`config.mk`:
```
export PLATFORM = asap7
export DESIGN_NAME = operand_stream_accumulator
export DESIGN_NICKNAME = d
export VERILOG_FILES = /design/src/rtl/operand_stream_accumulator_pkg.sv /design/src/rtl/carry_select_adder.sv /design/src/rtl/operand_stream_accumulator.sv
export SDC_FILE = /design/constraint.sdc
export NUM_CORES = 1
export LEC_CHECK = 0
export ABC_CLOCK_PERIOD_IN_PS = 390
export BUFFER_PORTS_ARGS = -buffer_cell BUFx2_ASAP7_75t_R
export CORE_AREA = 1 1 7.8 8
export CORNER = BC
export CTS_BUF_LIST = BUFx2_ASAP7_75t_R
export CTS_CLUSTER_SIZE = 28
export DETAILED_ROUTE_END_ITERATION = 10
export DIE_AREA = 0 0 8.8 9
export GPL_TIMING_DRIVEN = 1
export HOLD_SLACK_MARGIN = 2.0
export PLACE_DENSITY = 0.77
export SKIP_LAST_GASP = 1
export SLEW_MARGIN = 0
export SYNTH_ARGS = -nofsm -noshare
export SYNTH_HDL_FRONTEND = slang
export SYNTH_HIERARCHICAL = 1
export SYNTH_MINIMUM_KEEP_SIZE = 0
export SYNTH_SLANG_ARGS = --single-unit
export TNS_END_PERCENT = 100
```
`constraint.sdc`:
```
# times in ps, capacitances in fF
create_clock -name clk -period 390 [get_ports clk]
set_input_delay 58.5 -clock clk [delete_from_list [all_inputs] [get_ports clk]]
set_output_delay 58.5 -clock clk [all_outputs]
set_load 1 [all_outputs]
```
`src/rtl/operand_stream_accumulator_pkg.sv`:
```
// Shared constants and state encoding for the operand stream accumulator
// and the carry-select adder it drives.
package operand_stream_accumulator_pkg;

    localparam int WIDTH = 16;
    localparam int CNT_W = 4;

    typedef enum logic {
        ST_ACCUM = 1'b0,
        ST_DONE  = 1'b1
    } state_e;

endpackage

```
`src/rtl/carry_select_adder.sv`:
```
// 16-bit carry-select adder: 4-bit blocks each precompute both carry-in
// outcomes, and the rippling block carry selects between them.
module carry_select_adder
    import operand_stream_accumulator_pkg::*;
(
    input  logic [WIDTH-1:0] a,
    input  logic [WIDTH-1:0] b,
    input  logic             cin,
    output logic [WIDTH-1:0] sum,
    output logic             cout
);

    localparam int BLK  = 4;
    localparam int NBLK = WIDTH / BLK;

    logic [NBLK:0] carry_s;

    assign carry_s[0] = cin;

    for (genvar g = 0; g < NBLK; g++) begin : g_blk
        logic [BLK:0] sum0_s;
        logic [BLK:0] sum1_s;

        assign sum0_s = {1'b0, a[g*BLK +: BLK]} + {1'b0, b[g*BLK +: BLK]};
        assign sum1_s = {1'b0, a[g*BLK +: BLK]} + {1'b0, b[g*BLK +: BLK]}
                      + {{BLK{1'b0}}, 1'b1};

        assign sum[g*BLK +: BLK] = carry_s[g] ? sum1_s[BLK-1:0] : sum0_s[BLK-1:0];
        assign carry_s[g+1]      = carry_s[g] ? sum1_s[BLK]     : sum0_s[BLK];
    end

    assign cout = carry_s[NBLK];

endmodule

```
`src/rtl/operand_stream_accumulator.sv`:
```
// Accumulates a packet of NUM_OPS unsigned operands through one carry-select
// adder and presents the wrapped sum plus sticky overflow on a valid/ready port.
module operand_stream_accumulator
    import operand_stream_accumulator_pkg::*;
#(
    parameter int NUM_OPS = 4
) (
    input  logic             clk,
    input  logic             rst,
    input  logic             in_valid,
    output logic             in_ready,
    input  logic [WIDTH-1:0] in_data,
    output logic             out_valid,
    input  logic             out_ready,
    output logic [WIDTH-1:0] out_sum,
    output logic             out_overflow,
    output logic [CNT_W-1:0] out_count
);

    localparam logic [CNT_W-1:0] LAST_CNT = CNT_W'(NUM_OPS - 1);
    localparam logic [CNT_W-1:0] CNT_ONE  = {{(CNT_W-1){1'b0}}, 1'b1};

    state_e             state_r;
    state_e             state_nx_s;
    logic [WIDTH-1:0]   acc_r;
    logic [WIDTH-1:0]   acc_nx_s;
    logic               ovf_r;
    logic               ovf_nx_s;
    logic [CNT_W-1:0]   cnt_r;
    logic [CNT_W-1:0]   cnt_nx_s;
    logic [WIDTH-1:0]   add_sum_s;
    logic               add_cout_s;

    carry_select_adder u_adder (
        .a    (acc_r),
        .b    (in_data),
        .cin  (1'b0),
        .sum  (add_sum_s),
        .cout (add_cout_s)
    );

    // Next-state and datapath update; in_ready is implied by ST_ACCUM here
    // because rst overrides everything in the register process anyway.
    always_comb begin
        state_nx_s = state_r;
        acc_nx_s   = acc_r;
        ovf_nx_s   = ovf_r;
        cnt_nx_s   = cnt_r;
        case (state_r)
            ST_ACCUM: begin
                if (in_valid) begin
                    acc_nx_s = add_sum_s;
                    ovf_nx_s = ovf_r | add_cout_s;
                    cnt_nx_s = cnt_r + CNT_ONE;
                    if (cnt_r == LAST_CNT) begin
                        state_nx_s = ST_DONE;
                    end else begin
                        state_nx_s = ST_ACCUM;
                    end
                end else begin
                    state_nx_s = ST_ACCUM;
                end
            end
            ST_DONE: begin
                if (out_ready) begin
                    acc_nx_s   = {WIDTH{1'b0}};
                    ovf_nx_s   = 1'b0;
                    cnt_nx_s   = {CNT_W{1'b0}};
                    state_nx_s = ST_ACCUM;
                end else begin
                    state_nx_s = ST_DONE;
                end
            end
            default: begin
                state_nx_s = ST_ACCUM;
            end
        endcase
    end

    // State and datapath registers with synchronous reset.
    always_ff @(posedge clk) begin
        if (rst) begin
            state_r <= ST_ACCUM;
            acc_r   <= {WIDTH{1'b0}};
            ovf_r   <= 1'b0;
            cnt_r   <= {CNT_W{1'b0}};
        end else begin
            state_r <= state_nx_s;
            acc_r   <= acc_nx_s;
            ovf_r   <= ovf_nx_s;
            cnt_r   <= cnt_nx_s;
        end
    end

    assign in_ready     = (state_r == ST_ACCUM) && !rst;
    assign out_valid    = (state_r == ST_DONE);
    assign out_sum      = acc_r;
    assign out_overflow = ovf_r;
    assign out_count    = cnt_r;

endmodule
```
==> impl_metrics.tcl, run 1 <==
set metrics [dict create \
    postRouteAntennaNets 0 \
    finalSetupViolCount 0 \
    drive_above_1_share_pct 43.1 \
    path_buf_inv 2 \
    timing.fmax_mhz 3150 \
    netlist_area_um2 25.0 \
    yosysMostFrequentCell "INVx1" \
    rsz0062_at_grt "false" \
    drt-m2-wl_um 159 \
    io_buffer_count 42 \
    gp_congestion 0.502 \
    drt-pass1-iter-count 4 \
    async_flop_share_pct 0 \
    crit_top_cell "FAx1" \
    cts-hold-fix-buffers 0 \
    start_util_pct 54.8 \
    dp_worst_setup_slack_ps 51.6 \
    top_level_ports 43 \
    setup_slack_ps 72.5 \
    end_kind "flop" \
    drv_slew 0 \
    netlist_top_cells_count "41 x INVx1, 24 x AND2x2, 22 x DFFHQNx1, 16 x AO32x1, 10 x FAx1" \
    cts-root-buf "BUFx2" \
    cp_max_fo 4 \
    ys_seq_area_share_pct 25.7 \
    ys_types 35 \
    final.fill_count 279 \
    fin_crit_ps 318 \
    grt_pass1_wl_um 734 \
    synth_comb_area_leader "simple AND/OR/NAND/NOR gates" \
    synth-compound-area-share_pct 17.5 \
    maxSlewHeadroom_pct 60.7 \
    cpLargestDelayFamily "adder cells" \
    holdWs_ps 29.6 \
    viasPerCell 6.14 \
    routed_wl_um 419 \
    status "completed" \
    critPathKind "flop to flop" \
    min_period_over_period_pct 81.4 \
    dieHeight_um 9 \
    via_count 1817 \
    ys_top_cells_by_area "DFFHQNx1 26%, AND2x2 8.4%, FAx1 8.2%" \
    postCtsResizedCells 0 \
    hold_class "primary input to flop" \
    rows 25 \
    design.core.area_um2 45.6 \
    peakVddDrop_v 0.00221 \
    synthCells 203 \
    synthAdderAreaFrac_pct 9.75 \
    max_stage_delay_ps 64 \
    hold_violations 0 \
    clk_pin_slew_worst_paths_ps 29 \
    multi_input_area_um2 16.1 \
    m3_length_um 196 \
    power.total_mw 0.327 \
    h-tree-depth 1 \
    cts.sinks 22 \
    wl_m4_um 41 \
    tightest_slew_ps 126 \
    seqCellArea_um2 6.42 \
    grt_overflow_total 0 \
    syn_avg_cell_area_um2 0.123 \
    insertedDiodeCount 0 \
    p_leak_nw 19.2 \
    start_kind "flop" \
    netlist.area_leader.share_pct 25.7 \
    worstPathRequired_ps 418 \
    dp.final_hpwl_um 329 \
    maxCapViolCount 0 \
    clkLatencyLatePin_ps 36 \
    fin_setup_tns_ps 0 \
    p_per_area_nw_per_um2 11100 \
    drtIter0Drc 7 \
    fp.dieArea_um2 79.2 \
    grt.total_usage_pct 7.11 \
    cpMaxStageDelayCell "FAx1" \
    cts_buffer_depth 2 \
    cts_setup_buffers 0 \
    wl_per_cell_um 1.42 \
    drc 0 \
    first_global_vias 1769 \
    grt_start_max_net_pins 21 \
    cp_data_arrival_time_ps 346 \
    layout.nets 277 \
    synth_xor_area_share_pct 15.1 \
    numCtsBuffers 3 \
    areaGrowthSynthToFinish_pct 17.7 \
    synth_simple_gate_area_share_pct 22.0 \
    synth_largest_area_cell "DFFHQNx1" \
    ys.flop_type "DFFHQNx1" \
    cts_tree "done" \
    synth_warnings 33 \
    critical_path.cell_chain "INVx1 -> AND2x2 -> FAx1 -> FAx1 -> INVx1 -> FAx1 -> NAND2x1 -> OR4x1 -> OA21x2 -> XOR2x2 -> AO32x1 -> AND2x2" \
    skew_ps 2.67 \
    fp.dieW_um 8.80 \
    synth-seq-cells 22 \
]
## area by class of cell
cell class                      count  area share [%]
Multi-Input combinational cell    133            54.6
Sequential cell                    22            21.8
Timing Repair Buffer               43            10.7
Inverter                           42            6.60
Tap cell                           50            4.96
Clock buffer                        3           0.744
Tie cell                            2           0.298
Clock inverter                      1           0.199
## per-layer routing
metal	global-route usage, %	up-vias	part of all wire, %
M1	-	718	-
M4	2.34	28	9.8
M2	15.5	963	38
M5	2.53	0	5.3
M3	14.2	108	47
M6	0	0	0
M7	0	-	0
## cells by family (layout without fill, tap and decap cells)
family / Yosys count / in the layout
and+or+nand+nor: 58 / 58
buffers and inverters: 47 / 89
AOI/OAI and AO/OA: 39 / 39
xor gates and xnor gates: 23 / 23
DFF: 22 / 22
adders and majority gates: 13 / 13
other: 1 / 2
## final timing paths
check                             startpoint      endpoint  slack [ps]  cells past startpoint
worst min-delay path                     rst  out_count[0]          30                      2
worst max-delay path              out_sum[8]   out_sum[15]          72                     12
worst min register to register  out_overflow  out_overflow          45                      3
worst max register to register    out_sum[8]   out_sum[15]          72                     12
## where the power goes
| group | total [mW] | internal, mW | switching, mW | leakage, nW |
|---|---|---|---|---|
| clock | 0.0396 | 0.0115 | 0.0282 | 0.163 |
| combinational | 0.182 | 0.0994 | 0.0824 | 15.5 |
| sequential | 0.106 | 0.102 | 0.00363 | 3.58 |
| total | 0.327 | 0.213 | 0.114 | 19.2 |
## flip-flops by register name, summed over array words and instances (netlist names)
signal	cells
out_sum	16
out_count	4
out_overflow	1
out_valid	1
## metrics by stage
step | cells | utilization [%] | instance area, um^2
CTS | 296 | 64.5 | 29.4
floorplan | 204 | - | 25.0
global placement | 292 | 63.9 | 29.1
detailed placement | 292 | 63.9 | 29.1
global route | 296 | 64.5 | 29.4
finish | 296 | 64.5 | 29.4
## cells in the final DEF (no fill, tap or decap), types with 3 or more instances in the layout
cell type,count
BUFx2,45
INVx1,41
AND2x2,24
DFFHQNx1,22
AO32x1,16
FAx1,10
AO21x1,9
NAND2x1,9
XOR2x2,9
XNOR2x2,9
AOI21x1,5
NOR2x1,5
OA21x2,4
OR3x1,4
XOR2x1,4
MAJx2,3
AND3x1,3
Power figures use the tool's default switching activity.
==> inputs of run 2 (changes only) <==
--- a/config.mk
+++ b/config.mk
@@ -5,7 +5,7 @@
 export SDC_FILE = /design/constraint.sdc
 export NUM_CORES = 1
 export LEC_CHECK = 0
-export ABC_CLOCK_PERIOD_IN_PS = 390
+export ABC_CLOCK_PERIOD_IN_PS = 310
 export BUFFER_PORTS_ARGS = -buffer_cell BUFx2_ASAP7_75t_R
 export CORE_AREA = 1 1 7.8 8
 export CORNER = BC
==> constraint.sdc (replaced) <==
# times in ps, capacitances in fF
create_clock -name clk -period 310 [get_ports clk]
set_input_delay 46.5 -clock clk [delete_from_list [all_inputs] [get_ports clk]]
set_output_delay 46.5 -clock clk [all_outputs]
set_load 1 [all_outputs]
==> run 2 against run 1 <==
Against the previous run: count of clock-buffer cells in the layout is the same; sequential share of layout area fell by 0.52 points; die area unchanged; flip-flop and latch count unchanged; cell count increased by 2.7%; clock power increased by 30%; routed wire length rose by 1.9%; global-route usage about the same; hold slack worse by 13 ps.
==> impl_metrics.tcl, run 2 (synthesized netlist as in run 1, its figures left out) <==
set metrics [dict create \
    fin_cells 304 \
    clkLatencyLatePin_ps 36 \
    cpMaxStageDelayCell "FAx1" \
    rsz0062_at_grt "false" \
    grt_overflow_total 0 \
    largest_register_ffs 16 \
    drive_above_1_share_pct 44.9 \
    drc 0 \
    final.fill_count 279 \
    final_util_pct 66.0 \
    critical_path_depth 12 \
    rows 25 \
    min_period_over_period_pct 94.5 \
    cp_data_arrival_time_ps 322 \
    cp_max_fo 4 \
    cts_buffer_depth 2 \
    grt.total_usage_pct 7.09 \
    cts_tree "done" \
    first_global_vias 1809 \
    routed_wl_um 427 \
    peakVddDrop_v 0.00309 \
    cts-root-buf "BUFx2" \
    grt_pass1_wl_um 736 \
    critPathKind "flop to flop" \
    regToRegSetupSlack_ps 17 \
    design.core.area_um2 45.6 \
    wl_per_cell_um 1.40 \
    multi_input_area_um2 16.1 \
    maxCapViolCount 0 \
    mostFrequentLayoutCells "45 x BUFx2, 41 x INVx1, 24 x AND2x2" \
    drt-pass1-iter-count 2 \
    critical_path.cell_chain "INVx1 -> AND2x2 -> FAx1 -> FAx1 -> INVx1 -> FAx1 -> NAND2x1 -> OR4x1 -> OA21x2 -> XOR2x2 -> AO32x1 -> AND2x2" \
    finalSetupViolCount 0 \
    insertedDiodeCount 0 \
    numCtsBuffers 3 \
    max_stage_delay_ps 45 \
    dp.cells 300 \
    cts-hold-fix-buffers 0 \
    postCtsResizedCells 0 \
    viasPerCell 5.97 \
    clk_pin_slew_worst_paths_ps 31 \
    wl_m4_um 29 \
    final_common_cell "BUFx2" \
    drv_slew 0 \
    worstSetupStartpoint "out_sum[8]" \
    maxSlewHeadroom_pct 72.8 \
    cts.sinks 22 \
    grt_start_max_net_pins 20 \
    setup_slack_ps 17.0 \
    gp_congestion 0.504 \
    postRouteAntennaNets 0 \
    maxUsedRoutingLayer "M5" \
    h-tree-depth 1 \
    areaGrowthSynthToFinish_pct 20.6 \
    r2r_cells 12 \
    r2r_end "out_sum[15]" \
    fin_crit_ps 293 \
    dp_worst_setup_slack_ps 3.12 \
    path_buf_inv 2 \
    m3_length_um 205 \
    p_leak_nw 20.0 \
    worstPathRequired_ps 339 \
    start_kind "flop" \
    rr_startpoint "out_sum[8]" \
    fp.dieArea_um2 79.2 \
    io_buffer_count 42 \
    skew_ps 2.93 \
    fin_setup_tns_ps 0 \
    hold_class "primary input to flop" \
    top_level_ports 43 \
    hold_violations 0 \
    drt-m2-wl_um 169 \
    status "completed" \
    timing.fmax_mhz 3410 \
    seqCellArea_um2 6.42 \
    crit_top_cell "FAx1" \
    dp.final_hpwl_um 343 \
    layout.nets 285 \
    dieHeight_um 9 \
    end_kind "flop" \
    p_per_area_nw_per_um2 14100 \
    crit_path_end "out_sum[15]" \
    via_count 1814 \
    fp.dieW_um 8.80 \
    tightest_slew_ps 87.0 \
    drtIter0Drc 27 \
    start_util_pct 54.8 \
    cts_setup_buffers 0 \
    cpLargestDelayFamily "adder cells" \
]
[run 2: cell types whose count changed in the layout (fill, tap and decap cells not counted), sizes merged]
cell  previous run  this run
BUF             46        54
[run 2: how the worst min path moves through the flow]
stage | startpoint | end | slack, ps | cells past startpoint
floorplan | rst | out_count[0] | 43 | 1
global placement | out_overflow | out_overflow | 43 | 3
detailed placement | out_overflow | out_overflow | 43 | 3
CTS | rst | out_count[0] | 15 | 2
global route | rst | out_count[0] | 15 | 2
finish | rst | out_count[0] | 16 | 2
[run 2: final cells by class]
cell class	instances	area share, %
clock inverter	1	0.242
tap	50	4.84
timing repair buffer	51	12.8
inverter	42	6.44
clock buffer	3	0.727
multi-input combinational	133	53.3
sequential	22	21.3
tie	2	0.291
[run 2: report_power, final]
part           switching [mW]  leakage [nW]  internal, mW
registers             0.00431          3.58         0.128
clock network          0.0364         0.179        0.0152
logic                   0.107          16.2         0.134
total                   0.148          20.0         0.278
[run 2: routing by layer]
metal | GRT usage (%) | vias up
M7 | 0 | -
M6 | 0 | 0
M5 | 2.42 | 0
M4 | 2.14 | 27
M3 | 15.0 | 75
M2 | 14.8 | 976
M1 | - | 736
[run 2: through the flow]
step           instance area [um^2]  hold slack (ps)  power, mW
2_1_floorplan                  25.0             42.8      0.330
3_3_place_gp                   29.8             43.1      0.377
3_5_place_dp                   29.8             43.1      0.379
4_1_cts                        30.1             15.5      0.428
5_1_grt                        30.1             15.1      0.441
6_report                       30.1             16.3      0.425
==> inputs of run 3 (changes only) <==
--- a/config.mk
+++ b/config.mk
@@ -5,14 +5,15 @@
 export SDC_FILE = /design/constraint.sdc
 export NUM_CORES = 1
 export LEC_CHECK = 0
+export ABC_AREA = 1
 export ABC_CLOCK_PERIOD_IN_PS = 310
 export BUFFER_PORTS_ARGS = -buffer_cell BUFx2_ASAP7_75t_R
-export CORE_AREA = 1 1 7.8 8
+export CORE_AREA = 1 1 8.2 8.4
 export CORNER = BC
 export CTS_BUF_LIST = BUFx2_ASAP7_75t_R
 export CTS_CLUSTER_SIZE = 28
 export DETAILED_ROUTE_END_ITERATION = 10
-export DIE_AREA = 0 0 8.8 9
+export DIE_AREA = 0 0 9.2 9.4
 export GPL_TIMING_DRIVEN = 1
 export HOLD_SLACK_MARGIN = 2.0
 export PLACE_DENSITY = 0.77
==> run 3 against run 2 <==
Against the previous run: clock power shrank 3%; area after synthesis grew 14%; hold slack gained 11 ps; critical endpoint is now out_sum[9].
==> impl_metrics.tcl, run 3 <==
set metrics [dict create \
    cts-hold-fix-buffers 0 \
    clkLatencyLatePin_ps 37 \
    hold_violations 0 \
    ys.flop_type "DFFHQNx1" \
    rsz0062_at_grt "false" \
    critPathKind "flop to flop" \
    postCtsResizedCells 0 \
    top_level_ports 43 \
    grt.total_usage_pct 6.90 \
    synthCells 246 \
    first_global_vias 1970 \
    drive_above_1_share_pct 27.8 \
    skew_ps 4.21 \
    finalSetupViolCount 0 \
    cts_setup_buffers 0 \
    yosysMostFrequentCell "INVx1" \
    clkPwrFrac_pct 11.6 \
    fin_crit_ps 289 \
    worstSetupStartpoint "out_sum[5]" \
    final_common_cell "INVx1" \
    grt_overflow_total 0 \
    start_util_pct 54.6 \
    max_stage_delay_ps 50 \
    fp.dieW_um 9.20 \
    status "completed" \
    cts-root-buf "BUFx2" \
    grt_pass1_wl_um 803 \
    clk_pin_slew_worst_paths_ps 32 \
    cts_buffer_depth 2 \
    drc 0 \
    largest_register_ffs 16 \
    wl_per_cell_um 1.28 \
    ys_top_cells_by_area "DFFHQNx1 23%, NAND2x1 16%, AOI21x1 14%" \
    p_sw_share_pct 41.5 \
    io_buffer_count 42 \
    peakVddDrop_v 0.00302 \
    gp_congestion 0.530 \
    maxSlewHeadroom_pct 70.4 \
    fin_setup_tns_ps 0 \
    fp.dieArea_um2 86.5 \
    min_period_over_period_pct 93.1 \
    synth-seq-cells 22 \
    intPower_mw 0.253 \
    maxCapViolCount 0 \
    ys_seq_area_share_pct 22.6 \
    netlist.area_leader.share_pct 22.6 \
    viasPerCell 5.54 \
    cts_tree "done" \
    cpMaxStageDelayCell "FAx1" \
    synth_warnings 33 \
    drt-m2-wl_um 189 \
    drtIter0Drc 8 \
    mostFrequentLayoutCells "54 x INVx1, 53 x NAND2x1, 45 x BUFx2" \
    postRouteAntennaNets 0 \
    netlist_top_cells_count "54 x INVx1, 53 x NAND2x1, 33 x AOI21x1, 22 x DFFHQNx1, 17 x XOR2x2" \
    cp_max_fo 6 \
    via_count 1913 \
    min_from "out_ready" \
    p_leak_nw 20.9 \
    tightest_slew_ps 94.6 \
    h-tree-depth 1 \
    drt-pass1-iter-count 3 \
    netlist_area_um2 28.4 \
    start_kind "flop" \
    synth_largest_area_cell "DFFHQNx1" \
    dieHeight_um 9.40 \
    combPwrFrac_pct 58.0 \
    timing.fmax_mhz 3470 \
    worstPathRequired_ps 337 \
    grt_start_max_net_pins 21 \
    async_flop_share_pct 0 \
    numCtsBuffers 3 \
    power_frac_seq_pct 30.4 \
    syn_avg_cell_area_um2 0.115 \
    critical_path.cell_chain "INVx1 -> NOR2x1 -> AOI21x1 -> MAJx2 -> FAx1 -> NOR3x1 -> INVx1 -> OAI21x1 -> BUFx3 -> NAND2x1 -> XOR2x2 -> NAND2x1 -> AOI21x1" \
    path_buf_inv 3 \
    ys_types 26 \
    cpLargestDelayFamily "adder cells" \
    m3_length_um 210 \
    wl_m4_um 27 \
    dp.final_hpwl_um 367 \
    rows 27 \
    drv_slew 0 \
    cp_data_arrival_time_ps 316 \
    switchingPower_mw 0.180 \
    areaGrowthSynthToFinish_pct 16.4 \
    routed_wl_um 443 \
    end_kind "flop" \
    rr_startpoint "out_sum[5]" \
    design.core.area_um2 52.0 \
    hold_class "primary input to flop" \
    layout.nets 322 \
    p_per_area_nw_per_um2 13100 \
    insertedDiodeCount 0 \
    holdWs_ps 27.8 \
    cts.sinks 22 \
]
==> run 3: cell types whose count changed after synthesis, moves of 4 or more <==
cell,change
NAND2x1,+44
AOI21x1,+28
AND2x2,-20
AO32x1,-16
INVx1,+13
OAI21x1,+11
NOR2x1,+10
AO21x1,-8
XOR2x2,+8
XNOR2x2,-7
OR3x1,-4
==> run 3: final timing paths <==
path                   to  slack (ps)  depth (start not counted)
max            out_sum[9]          21                         13
min             out_valid          28                          4
max reg2reg    out_sum[9]          21                         13
min reg2reg  out_overflow          38                          1
==> run 3: cells by family (layout without fill, tap and decap cells) <==
kind of cell | after synthesis | in the layout | share of synthesized area [%]
DFF | 22 | 22 | 22.6
adders and majority gates | 11 | 11 | 7.66
xor gates and xnor gates | 20 | 20 | 11.4
and+or+nand+nor | 84 | 84 | 27.9
AOI/OAI and AO/OA | 48 | 48 | 19.7
other | 1 | 2 | 0.154
buffers and inverters | 60 | 104 | 10.6
==> run 3: power by group through the flow <==
stage	logic (mW)	registers, mW	clock network (mW)
after floorplan	0.215	0.136	0
after global placement	0.250	0.136	0
after detailed placement	0.252	0.136	0
after CTS	0.252	0.132	0.0501
after global routing	0.263	0.132	0.0531
final	0.251	0.132	0.0501
==> run 3: layout make-up <==
cell class	instances	area, um^2
Tap cell	54	1.57
Clock inverter	1	0.0583
Inverter	56	2.54
Fill cell	312	18.9
Sequential cell	22	6.42
Tie cell	2	0.0875
Multi-Input combinational cell	163	18.9
Clock buffer	3	0.219
Timing Repair Buffer	44	3.24
==> run 3: worst register-to-register path, stage delays in order, from the launching register on <==
cell	delay (ps)
DFFHQNx1	39
INVx1	20
NOR2x1	16
AOI21x1	14
MAJx2	21
FAx1	50
NOR3x1	24
INVx1	13
OAI21x1	10
BUFx3	22
NAND2x1	11
XOR2x2	25
NAND2x1	8
AOI21x1	9
==> run 3: per-layer routing <==
| metal | global-route usage [%] | share of wire (%) |
|---|---|---|
| M2 | 16.2 | 43 |
| M3 | 13.3 | 47 |
| M4 | 2.10 | 6.1 |
| M5 | 1.94 | 3.4 |
| M6 | 0 | 0 |
| M7 | 0 | 0 |
==> run 3: metrics by stage <==
stage	setup WS (ps)	std cells	power [mW]	utilization, %	instance area (um^2)
3_3_place_gp	23.8	341	0.386	63.0	32.7
6_report	21.4	345	0.433	63.6	33.0
3_5_place_dp	21.0	341	0.388	63.0	32.7
5_1_grt	10.3	345	0.449	63.6	33.0
2_1_floorplan	20.7	247	0.350	-	28.4
4_1_cts	20.4	345	0.434	63.6	33.0
